==> config.mk <==
export PLATFORM = asap7
export DESIGN_NAME = alu_op_sequencer
export DESIGN_NICKNAME = d
export VERILOG_FILES = /design/src/rtl/alu_pkg.sv /design/src/rtl/alu_op_sequencer_btn_edge.sv /design/src/rtl/alu_op_sequencer.sv
export SDC_FILE = /design/constraint.sdc
export NUM_CORES = 1
export LEC_CHECK = 0
export ABC_AREA = 1
export ABC_CLOCK_PERIOD_IN_PS = 460
export BUFFER_PORTS_ARGS = -buffer_cell BUFx2_ASAP7_75t_R
export CAP_MARGIN = 0
export CORE_MARGIN = 1
export CORE_UTILIZATION = 40
export CORNER = WC
export CTS_CLUSTER_SIZE = 40
export DETAILED_ROUTE_END_ITERATION = 10
export GPL_TIMING_DRIVEN = 0
export PLACE_DENSITY = 0.68
export SYNTH_ARGS = -nofsm -noshare
export SYNTH_HDL_FRONTEND = slang
export SYNTH_HIERARCHICAL = 1
export SYNTH_MINIMUM_KEEP_SIZE = 0
export SYNTH_SLANG_ARGS = --single-unit
==> constraint.sdc <==
# times in ps, capacitances in fF
create_clock -name clk -period 460 [get_ports clk]
set_clock_uncertainty 5 [all_clocks]
set_input_delay 23 -clock clk [delete_from_list [all_inputs] [get_ports clk]]
set_output_delay 23 -clock clk [all_outputs]
set_load 2 [all_outputs]
==> src/rtl/alu_pkg.sv <==
// Shared encodings for the alu operand sequencer: FSM phases, alu op codes and modes.
package alu_pkg;

   typedef enum logic [2:0] {
      ST_LOAD_A  = 3'd0,
      ST_LOAD_B  = 3'd1,
      ST_LOAD_OP = 3'd2,
      ST_EXEC    = 3'd3,
      ST_SHOW    = 3'd4
   } seq_state_e;

   localparam logic MODE_LOGIC = 1'b0;
   localparam logic MODE_ARITH = 1'b1;

   // Logical-mode op codes
   localparam logic [2:0] OP_AND  = 3'b000;
   localparam logic [2:0] OP_OR   = 3'b001;
   localparam logic [2:0] OP_XOR  = 3'b010;
   localparam logic [2:0] OP_NAND = 3'b011;
   localparam logic [2:0] OP_NOR  = 3'b100;
   localparam logic [2:0] OP_XNOR = 3'b101;
   localparam logic [2:0] OP_NOTA = 3'b110;
   localparam logic [2:0] OP_NOTB = 3'b111;

   // Arithmetic-mode op codes
   localparam logic [2:0] OP_ADD  = 3'b010;
   localparam logic [2:0] OP_SUB  = 3'b011;
   localparam logic [2:0] OP_MUL  = 3'b100;
   localparam logic [2:0] OP_RSUB = 3'b101;
   localparam logic [2:0] OP_INC  = 3'b110;
   localparam logic [2:0] OP_DEC  = 3'b111;

endpackage

==> src/rtl/alu_op_sequencer_btn_edge.sv <==
// Rising-edge detector on a debounced button level. History resets high so a
// button held through reset release produces no event.
module btn_edge (
   input  logic clk,
   input  logic rst,
   input  logic btn_i,
   output logic evt_o
);

   logic prev_q;

   always_ff @(posedge clk or posedge rst) begin
      if (rst) prev_q <= 1'b1;
      else     prev_q <= btn_i;
   end

   assign evt_o = btn_i & ~prev_q;

endmodule

==> src/rtl/alu_op_sequencer.sv <==
// Steps operands/op from the switches into the alu, waits SETTLE cycles, then
// captures the alu result for display; optionally chains the result into A.
module alu_op_sequencer
   import alu_pkg::*;
#(
   parameter int SETTLE = 2
) (
   input  logic       clk,
   input  logic       rst,
   input  logic [3:0] sw_data,
   input  logic       sw_cin,
   input  logic       sw_mode,
   input  logic       sw_chain,
   input  logic       btn_next,
   input  logic       btn_clr,
   input  logic [3:0] alu_out,
   input  logic       alu_c_out,
   output logic [3:0] alu_a,
   output logic [3:0] alu_b,
   output logic       alu_c_in,
   output logic       alu_mode,
   output logic [2:0] alu_op,
   output logic [3:0] res,
   output logic       res_c,
   output logic       res_valid,
   output logic [2:0] phase
);

   localparam logic [3:0] CNT_LAST = 4'(SETTLE - 1);

   seq_state_e state_q, state_d;
   logic [3:0] a_q, a_d, b_q, b_d, res_q, res_d, cnt_q, cnt_d;
   logic [2:0] op_q, op_d;
   logic       cin_q, cin_d, mode_q, mode_d, resc_q, resc_d, rv_q, rv_d;
   logic       next_evt, clr_evt;

   btn_edge u_next (.clk(clk), .rst(rst), .btn_i(btn_next), .evt_o(next_evt));
   btn_edge u_clr  (.clk(clk), .rst(rst), .btn_i(btn_clr),  .evt_o(clr_evt));

   always_ff @(posedge clk or posedge rst) begin
      if (rst) begin
         state_q <= ST_LOAD_A;
         a_q     <= '0;
         b_q     <= '0;
         cin_q   <= 1'b0;
         mode_q  <= 1'b0;
         op_q    <= '0;
         res_q   <= '0;
         resc_q  <= 1'b0;
         rv_q    <= 1'b0;
         cnt_q   <= '0;
      end else begin
         state_q <= state_d;
         a_q     <= a_d;
         b_q     <= b_d;
         cin_q   <= cin_d;
         mode_q  <= mode_d;
         op_q    <= op_d;
         res_q   <= res_d;
         resc_q  <= resc_d;
         rv_q    <= rv_d;
         cnt_q   <= cnt_d;
      end
   end

   always_comb begin
      state_d = state_q;
      a_d     = a_q;
      b_d     = b_q;
      cin_d   = cin_q;
      mode_d  = mode_q;
      op_d    = op_q;
      res_d   = res_q;
      resc_d  = resc_q;
      rv_d    = rv_q;
      cnt_d   = cnt_q;

      if (clr_evt) begin
         // Clear beats a simultaneous next and aborts any pending capture.
         state_d = ST_LOAD_A;
         a_d     = '0;
         b_d     = '0;
         cin_d   = 1'b0;
         mode_d  = 1'b0;
         op_d    = '0;
         res_d   = '0;
         resc_d  = 1'b0;
         rv_d    = 1'b0;
         cnt_d   = '0;
      end else begin
         case (state_q)
            ST_LOAD_A: if (next_evt) begin
               a_d     = sw_data;
               state_d = ST_LOAD_B;
            end
            ST_LOAD_B: if (next_evt) begin
               b_d     = sw_data;
               cin_d   = sw_cin;
               state_d = ST_LOAD_OP;
            end
            ST_LOAD_OP: if (next_evt) begin
               op_d    = sw_data[2:0];
               mode_d  = sw_mode;
               cnt_d   = '0;
               state_d = ST_EXEC;
            end
            ST_EXEC: begin
               cnt_d = cnt_q + 4'd1;
               if (cnt_q == CNT_LAST) begin
                  res_d   = alu_out;
                  resc_d  = alu_c_out;
                  rv_d    = 1'b1;
                  state_d = ST_SHOW;
               end
            end
            ST_SHOW: if (next_evt) begin
               rv_d = 1'b0;
               if (sw_chain) begin
                  a_d     = res_q;
                  state_d = ST_LOAD_B;
               end else begin
                  state_d = ST_LOAD_A;
               end
            end
            default: state_d = ST_LOAD_A;
         endcase
      end
   end

   assign alu_a     = a_q;
   assign alu_b     = b_q;
   assign alu_c_in  = cin_q;
   assign alu_mode  = mode_q;
   assign alu_op    = op_q;
   assign res       = res_q;
   assign res_c     = resc_q;
   assign res_valid = rv_q;
   assign phase     = state_q;

endmodule

==> flow_summary.toml, run 1 <==
[outcome]
status = "finished, final reports clean"

[timing]
final.setup.tns_ps = 0
slew_violations = 0
max_slew_margin_pct = 62.7
tightest_slew_ps = 119
finalCritPeriodShare_pct = 78.9
fmax_mhz = 2750
setup_viol = 0
fin_ws_ps = 96.9
finalHoldViolations = 0
timing.final.crit_period_ps = 363
rsz0062_at_grt = "no"

[routing]
firstDrtPassIters = 2
ant_nets = 0
wl_m2_um = 166
wirelength_um = 418
m4_length_um = 22
drc = 0
wl_m3_um = 201
highest_layer = "M5"
vias_per_cell = 5.11
drtIter0Drc = 41
wl_per_cell_um = 1.25
via_count = 1712

[grt]
grt_max_degree = 20
gr-total-overflow = 0
grt_pass1_wl_um = 713
grt_pass1_vias = 1662
grt.total_usage_pct = 5.60

[synthesis]
synthSimpleGateAreaFrac_pct = 22.9
synth_seq_area_share_pct = 43.2
syn_area_um2 = 24.6
yosys_warnings = 34
synth.distinct_cells = 26
synth.area.top_cells = "DFFASRHQNx1, OAI21x1, NAND2x1"
synth_comb_area_leader = "simple AND/OR/NAND/NOR gates"
synthCells = 180
synth_top_area_share_pct = 43.2
synth_xor_area_share_pct = 0
synth_compound_gate_area_share_pct = 21.7
async_flop_share_pct = 100
synth-seq-cells = 28
synth_top_cell_by_area = "DFFASRHQNx1"
syn_area_per_cell_um2 = 0.136
synthFlopType = "DFFASRHQNx1"
synth_fa_ha_area_share_pct = 0

[cts]
numCtsBuffers = 3
clock_sinks = 28
cts_buffer_depth = 2
cts_root_buf = "BUFx2"
cts_tree = "built"
clk_latency_ps = 79
path_clk_slew_ps = 75
postCtsSetupBuffers = 0
htree_levels = 1

[worst_setup_path]
startpoint_type = "flip-flop"
worst-setup-path-type = "flip-flop to flip-flop"
crit_path_end_kind = "flip-flop"
cpMaxStageDelayCell = "DFFASRHQNx1"
cp-startpoint = "u_clr/prev_q"
crit_path_cell_trace = "AND2x4 > INVx5 > NAND2x2 > NAND2x1 > OA21x2"
critical_path_arrival_ps = 413
worstRegToRegCells = 5
r2r_slack_ps = 97
worst-path-max-fanout = 10
cp-endpoint = "alu_op[2]"
regToRegStartpoint = "u_clr/prev_q"
r2r_end = "alu_op[2]"
max_stage_delay_ps = 106
cp.required_ps = 510

[worst_hold_path]
min-delay-path-class = "input pin to flip-flop"
hold_path_depth = 4

[pwr]
pwr_density_cell_mw_per_mm2 = 6930
p_leak_nw = 352
peakVddDrop_mv = 1.49

[floorplanning]
num_rows = 28
start_util_pct = 41.8
dieArea_um2 = 96.7
fp.dieW_um = 9.84
coreArea_um2 = 58.8
ioPinCount = 38
fp.dieH_um = 9.84

[finish]
multiInputGateArea_um2 = 10.9
final_nets = 296
final_common_cell = "BUFx2"
seqCellArea_um2 = 10.6
area_growth_syn_to_layout_pct = 33.8
diodes = 0
layout.cells.non_filler = 335
n_fill_cell = 353
layout_common_cells = "BUFx2, INVx1, DFFASRHQNx1, TIEHIx1, OAI21x1"
design_area_um2 = 32.9
drive_above_1_share_pct = 42.3

[placed_design]
dp.cells = 299
io_buffers = 37
place_area_um2 = 30.2
gp_congestion = 0.502
dp_worst_setup_slack_ps = 106
place_hpwl_um = 336

[flow_run]
drv_cap = 0
==> worst max-delay path: cells and delay by family, from the launching register on <==
family                 cells  cell delay (ps)
AOI/OAI and AO/OA          1               56
DFF                        1              106
and+or+nand+nor            3              142
buffers and inverters      1               28
==> power breakdown <==
part / leakage [nW] / internal (mW) / switching (mW)
registers: 57.8 / 0.0669 / 0.00956
clock network: 3.89 / 0.00615 / 0.0174
logic: 290 / 0.0550 / 0.0724
==> final cells by class <==
type	count	area share, %
tap	56	4.97
tie	28	3.73
clock buffer	3	0.665
inverter	41	6.30
timing repair buffer	70	16.0
multi-input combinational	103	33.3
sequential	28	32.3
buffer	5	2.48
clock inverter	1	0.222
==> synthesized netlist by cell type, types with 2 or more instances <==
master / n
OAI21x1: 23
BUFx6f: 3
INVx1: 33
AO21x1: 2
TIEHIx1: 3
DFFASRHQNx1: 28
AOI21x1: 8
NAND2x1: 19
AND2x2: 3
AO21x2: 6
AND3x1: 7
NAND2x2: 7
OA21x2: 9
NOR2x1: 10
AND2x4: 3
INVx2: 5
INVx5: 2
==> cell families (layout without fill, tap and decap cells) <==
logic type / Yosys count / in the layout
AO/OA/AOI/OAI: 48 / 48
buffers and inverters: 46 / 120
flip-flops: 28 / 28
other: 3 / 28
AND/OR/NAND/NOR: 55 / 55
==> registers in the layout, indices dropped and copies added (netlist names) <==
register and cells:
alu_a 4, phase 3, alu_mode 1, u_clr/prev_q 1, alu_op 3, cnt_q 4
res 4, res_c 1, res_valid 1, alu_c_in 1, u_next/prev_q 1, alu_b 4
==> stage by stage <==
| stage | util (%) | power [mW] | hold slack, ps |
|---|---|---|---|
| 6_report | 55.9 | 0.228 | 6.65 |
| 3_5_place_dp | 51.4 | 0.203 | 22.8 |
| 4_1_cts | 55.9 | 0.231 | 1.35 |
| 5_1_grt | 55.9 | 0.238 | 2.52 |
| 3_3_place_gp | 51.0 | 0.202 | 20.3 |
| 2_1_floorplan | - | 0.177 | -12.1 |
==> how the worst min path moves through the flow <==
stage                         from       endpoint
final                     btn_next  u_next/prev_q
after global routing      btn_next  u_next/prev_q
after CTS                 btn_next  u_next/prev_q
after detailed placement       rst  u_next/prev_q
after global placement         rst   u_clr/prev_q
after floorplan                rst   u_clr/prev_q
==> what timing repair did <==
action | CTS | global route
hold endpoints to repair | 49 | 0
hold buffers | 32 | 0
resized for setup | 0 | 0
==> layer usage <==
metal  GRT usage (%)  vias to the layer above
M3              11.5                       69
M5              2.82                        0
M4              1.29                       27
M2              11.7                      895
M1                 -                      721
M6                 0                        0
M7                 0                        -
(Power assumes the default switching activity.)
==> inputs of run 2 (changes only) <==
--- a/config.mk
+++ b/config.mk
@@ -5,8 +5,8 @@
 export SDC_FILE = /design/constraint.sdc
 export NUM_CORES = 1
 export LEC_CHECK = 0
-export ABC_AREA = 1
-export ABC_CLOCK_PERIOD_IN_PS = 460
+export ABC_AREA = 0
+export ABC_CLOCK_PERIOD_IN_PS = 310
 export BUFFER_PORTS_ARGS = -buffer_cell BUFx2_ASAP7_75t_R
 export CAP_MARGIN = 0
 export CORE_MARGIN = 1
@@ -15,7 +15,7 @@
 export CTS_CLUSTER_SIZE = 40
 export DETAILED_ROUTE_END_ITERATION = 10
 export GPL_TIMING_DRIVEN = 0
-export PLACE_DENSITY = 0.68
+export PLACE_DENSITY = 0.71
 export SYNTH_ARGS = -nofsm -noshare
 export SYNTH_HDL_FRONTEND = slang
 export SYNTH_HIERARCHICAL = 1
==> constraint.sdc (replaced) <==
# times in ps, capacitances in fF
create_clock -name clk -period 310 [get_ports clk]
set_clock_uncertainty 5 [all_clocks]
set_input_delay 15.5 -clock clk [delete_from_list [all_inputs] [get_ports clk]]
set_output_delay 15.5 -clock clk [all_outputs]
set_load 2 [all_outputs]
==> run 2 against run 1 <==
  * The run now ends with setup timing unresolved
  * Synthesized area fell by 0.77%
  * Sequential cell count unchanged
  * Fmax is 2.5% higher
  * Via count is 8.2% higher
  * Global-route usage rose by 0.82 points
  * Power grew 69%
  * Cell count grew 0.90%
  * Core utilization is 3.1 points higher
  * Routed wire length up 19%
  * Cell area rose by 5.6%
==> flow_summary.toml, run 2 <==
[synthesis]
synth_seq_area_share_pct = 43.5
synth_commonest_cells = "DFFASRHQNx1, INVx1, OA211x2, BUFx6f, NAND2x1"
yosys_warnings = 34
synth.area.top_cells = "DFFASRHQNx1, OA211x2, BUFx6f"
synthFlopType = "DFFASRHQNx1"
synth-seq-cells = 28
syn_area_um2 = 24.4
synth_top_cell_by_area = "DFFASRHQNx1"
synth.distinct_cells = 29
syn_area_per_cell_um2 = 0.148
synthCells = 165
async_flop_share_pct = 100
synth_top_area_share_pct = 43.5
post-synth-top-count-cell = "DFFASRHQNx1"

[floorplanning]
coreArea_um2 = 58.8
ioPinCount = 38
num_rows = 28
fp.dieH_um = 9.81
fp.dieW_um = 9.81
dieArea_um2 = 96.2
start_util_pct = 41.5

[timing]
tightest_slew_ps = 85.0
finalHoldViolations = 0
setup_viol = 28
fin_ws_ps = -44.3
fmax_mhz = 2820
whs_ps = 10.5
timing.final.crit_period_ps = 354
rsz0062_at_grt = "yes"
max_slew_margin_pct = 73.4
finalCritPeriodShare_pct = 114
slew_violations = 0

[finish]
layout_common_cells = "BUFx2, DFFASRHQNx1, TIEHIx1, INVx1, OA211x2"
final_nets = 299
design_area_um2 = 34.7
drive_above_1_share_pct = 55.7
area_growth_syn_to_layout_pct = 42.4
diodes = 0
final_common_cell = "BUFx2"

[grt]
gr-total-overflow = 0
grt_max_degree = 18
grt_pass1_wl_um = 807
grt.total_usage_pct = 6.42
grt_pass1_vias = 1783

[routing]
wl_per_cell_um = 1.47
ant_nets = 0
drtIter0Drc = 53
via_count = 1852
vias_per_cell = 5.48
wirelength_um = 497
drc = 0
firstDrtPassIters = 2

[outcome]
violations = "setup timing"
status = "finished, violations left"

[pwr]
pwr_density_cell_mw_per_mm2 = 11100
p_leak_nw = 427
peakVddDrop_mv = 2.47

[placed_design]
gp_congestion = 0.512
place_area_um2 = 30.3
place_hpwl_um = 331
io_buffers = 37

[cts]
clk_latency_ps = 76
cts_root_buf = "BUFx2"
htree_levels = 1
cts_buffer_depth = 2
clock_sinks = 28
numCtsBuffers = 3
cts_tree = "built"
path_clk_slew_ps = 71

[worst_setup_path]
worst-setup-path-type = "flip-flop to flip-flop"
cp.required_ps = 365
critical_path_arrival_ps = 409
startpoint_type = "flip-flop"
worstRegToRegCells = 7
regToRegStartpoint = "phase[1]"
r2r_end = "phase[1]"
worst-path-max-fanout = 6
r2r_slack_ps = -44
crit_path_end_kind = "flip-flop"

[flow_run]
drv_cap = 0

[worst_hold_path]
hold_path_depth = 5
worst_hold_path.endpoint = "alu_a[1]"
min-delay-path-class = "input pin to flip-flop"
min_from = "sw_data[1]"
-- run 2: changes by cell type after synthesis, sizes merged, moves of 3 or more --
cell | previous run | this run
OA21 | 9 | 4
OA211 | 0 | 17
INV | 41 | 30
AND2 | 6 | 2
OAI22 | 0 | 7
NAND2 | 26 | 12
AND3 | 7 | 2
OAI21 | 23 | 4
NOR2 | 11 | 2
OR3 | 0 | 3
BUF | 5 | 24
-- run 2: layout make-up --
cell class / count / area [um^2]
fill: 308 / 24.1
sequential: 28 / 10.6
multi-input combinational: 80 / 9.35
timing repair buffer: 103 / 8.47
inverter: 30 / 1.63
tap: 56 / 1.63
buffer: 9 / 1.40
tie: 28 / 1.22
clock buffer: 4 / 0.394
-- run 2: critical path, cell delays in order, from the launching register on --
cell         delay, ps
DFFASRHQNx1        102
BUFx12              44
BUFx2               30
BUFx6f              23
BUFx2               26
AND3x1              39
OA211x2             43
BUFx3               26
-- run 2: per-layer routing --
| metal | wire (um) | vias to the layer above | GRT usage [%] |
|---|---|---|---|
| M7 | 0 | - | 0 |
| M6 | 0 | 0 | 0 |
| M1 | - | 737 | - |
| M5 | 19 | 0 | 2.23 |
| M2 | 187 | 1005 | 13.7 |
| M3 | 256 | 87 | 13.4 |
| M4 | 34 | 23 | 1.89 |
-- run 2: worst max-delay path by stage --
| stage | start | end |
|---|---|---|
| 6_report | phase[1] | phase[1] |
| 4_1_cts | phase[1] | phase[0] |
| 2_1_floorplan | phase[0] | alu_b[0] |
| 3_3_place_gp | u_clr/prev_q | alu_a[2] |
| 5_1_grt | phase[1] | phase[1] |
| 3_5_place_dp | u_clr/prev_q | alu_a[3] |
-- run 2: kinds of logic (layout without fill, tap and decap cells) --
logic type,Yosys count,after routing,synth area share [%]
AOI/OAI and AO/OA,50,50,23.4
adders and majority gates,1,1,0.538
buffers and inverters,54,146,18.8
DFF,28,28,43.5
other,3,28,0.538
and+or+nand+nor,29,29,13.1
-- run 2: power by group --
part           internal, mW  switching (mW)  total, mW
combinational         0.130           0.104      0.234
clock                0.0164          0.0242     0.0406
sequential           0.0932          0.0160      0.109
-- run 2: through the flow --
stage               TNS, ps  util (%)  worst slack (ps)  instances  power, mW
floorplan              -800         -             -38.9        190      0.274
global route          -1120      59.1             -53.4        338      0.398
detailed placement    -1173      51.5             -56.3        284      0.311
finish                 -874      59.1             -44.3        338      0.384
CTS                    -840      57.1             -43.5        329      0.366
global placement      -1164      51.1             -54.8        283      0.309
-- run 2: timing repair --
item | CTS | global route
pin swaps | 22 | 18
endpoints found under the hold margin | 40 | 5
resized for setup | 15 | 14
gates cloned | 0 | 0
hold buffers | 33 | 5
setup buffers | 20 | 7
setup endpoints to repair | 26 | 29
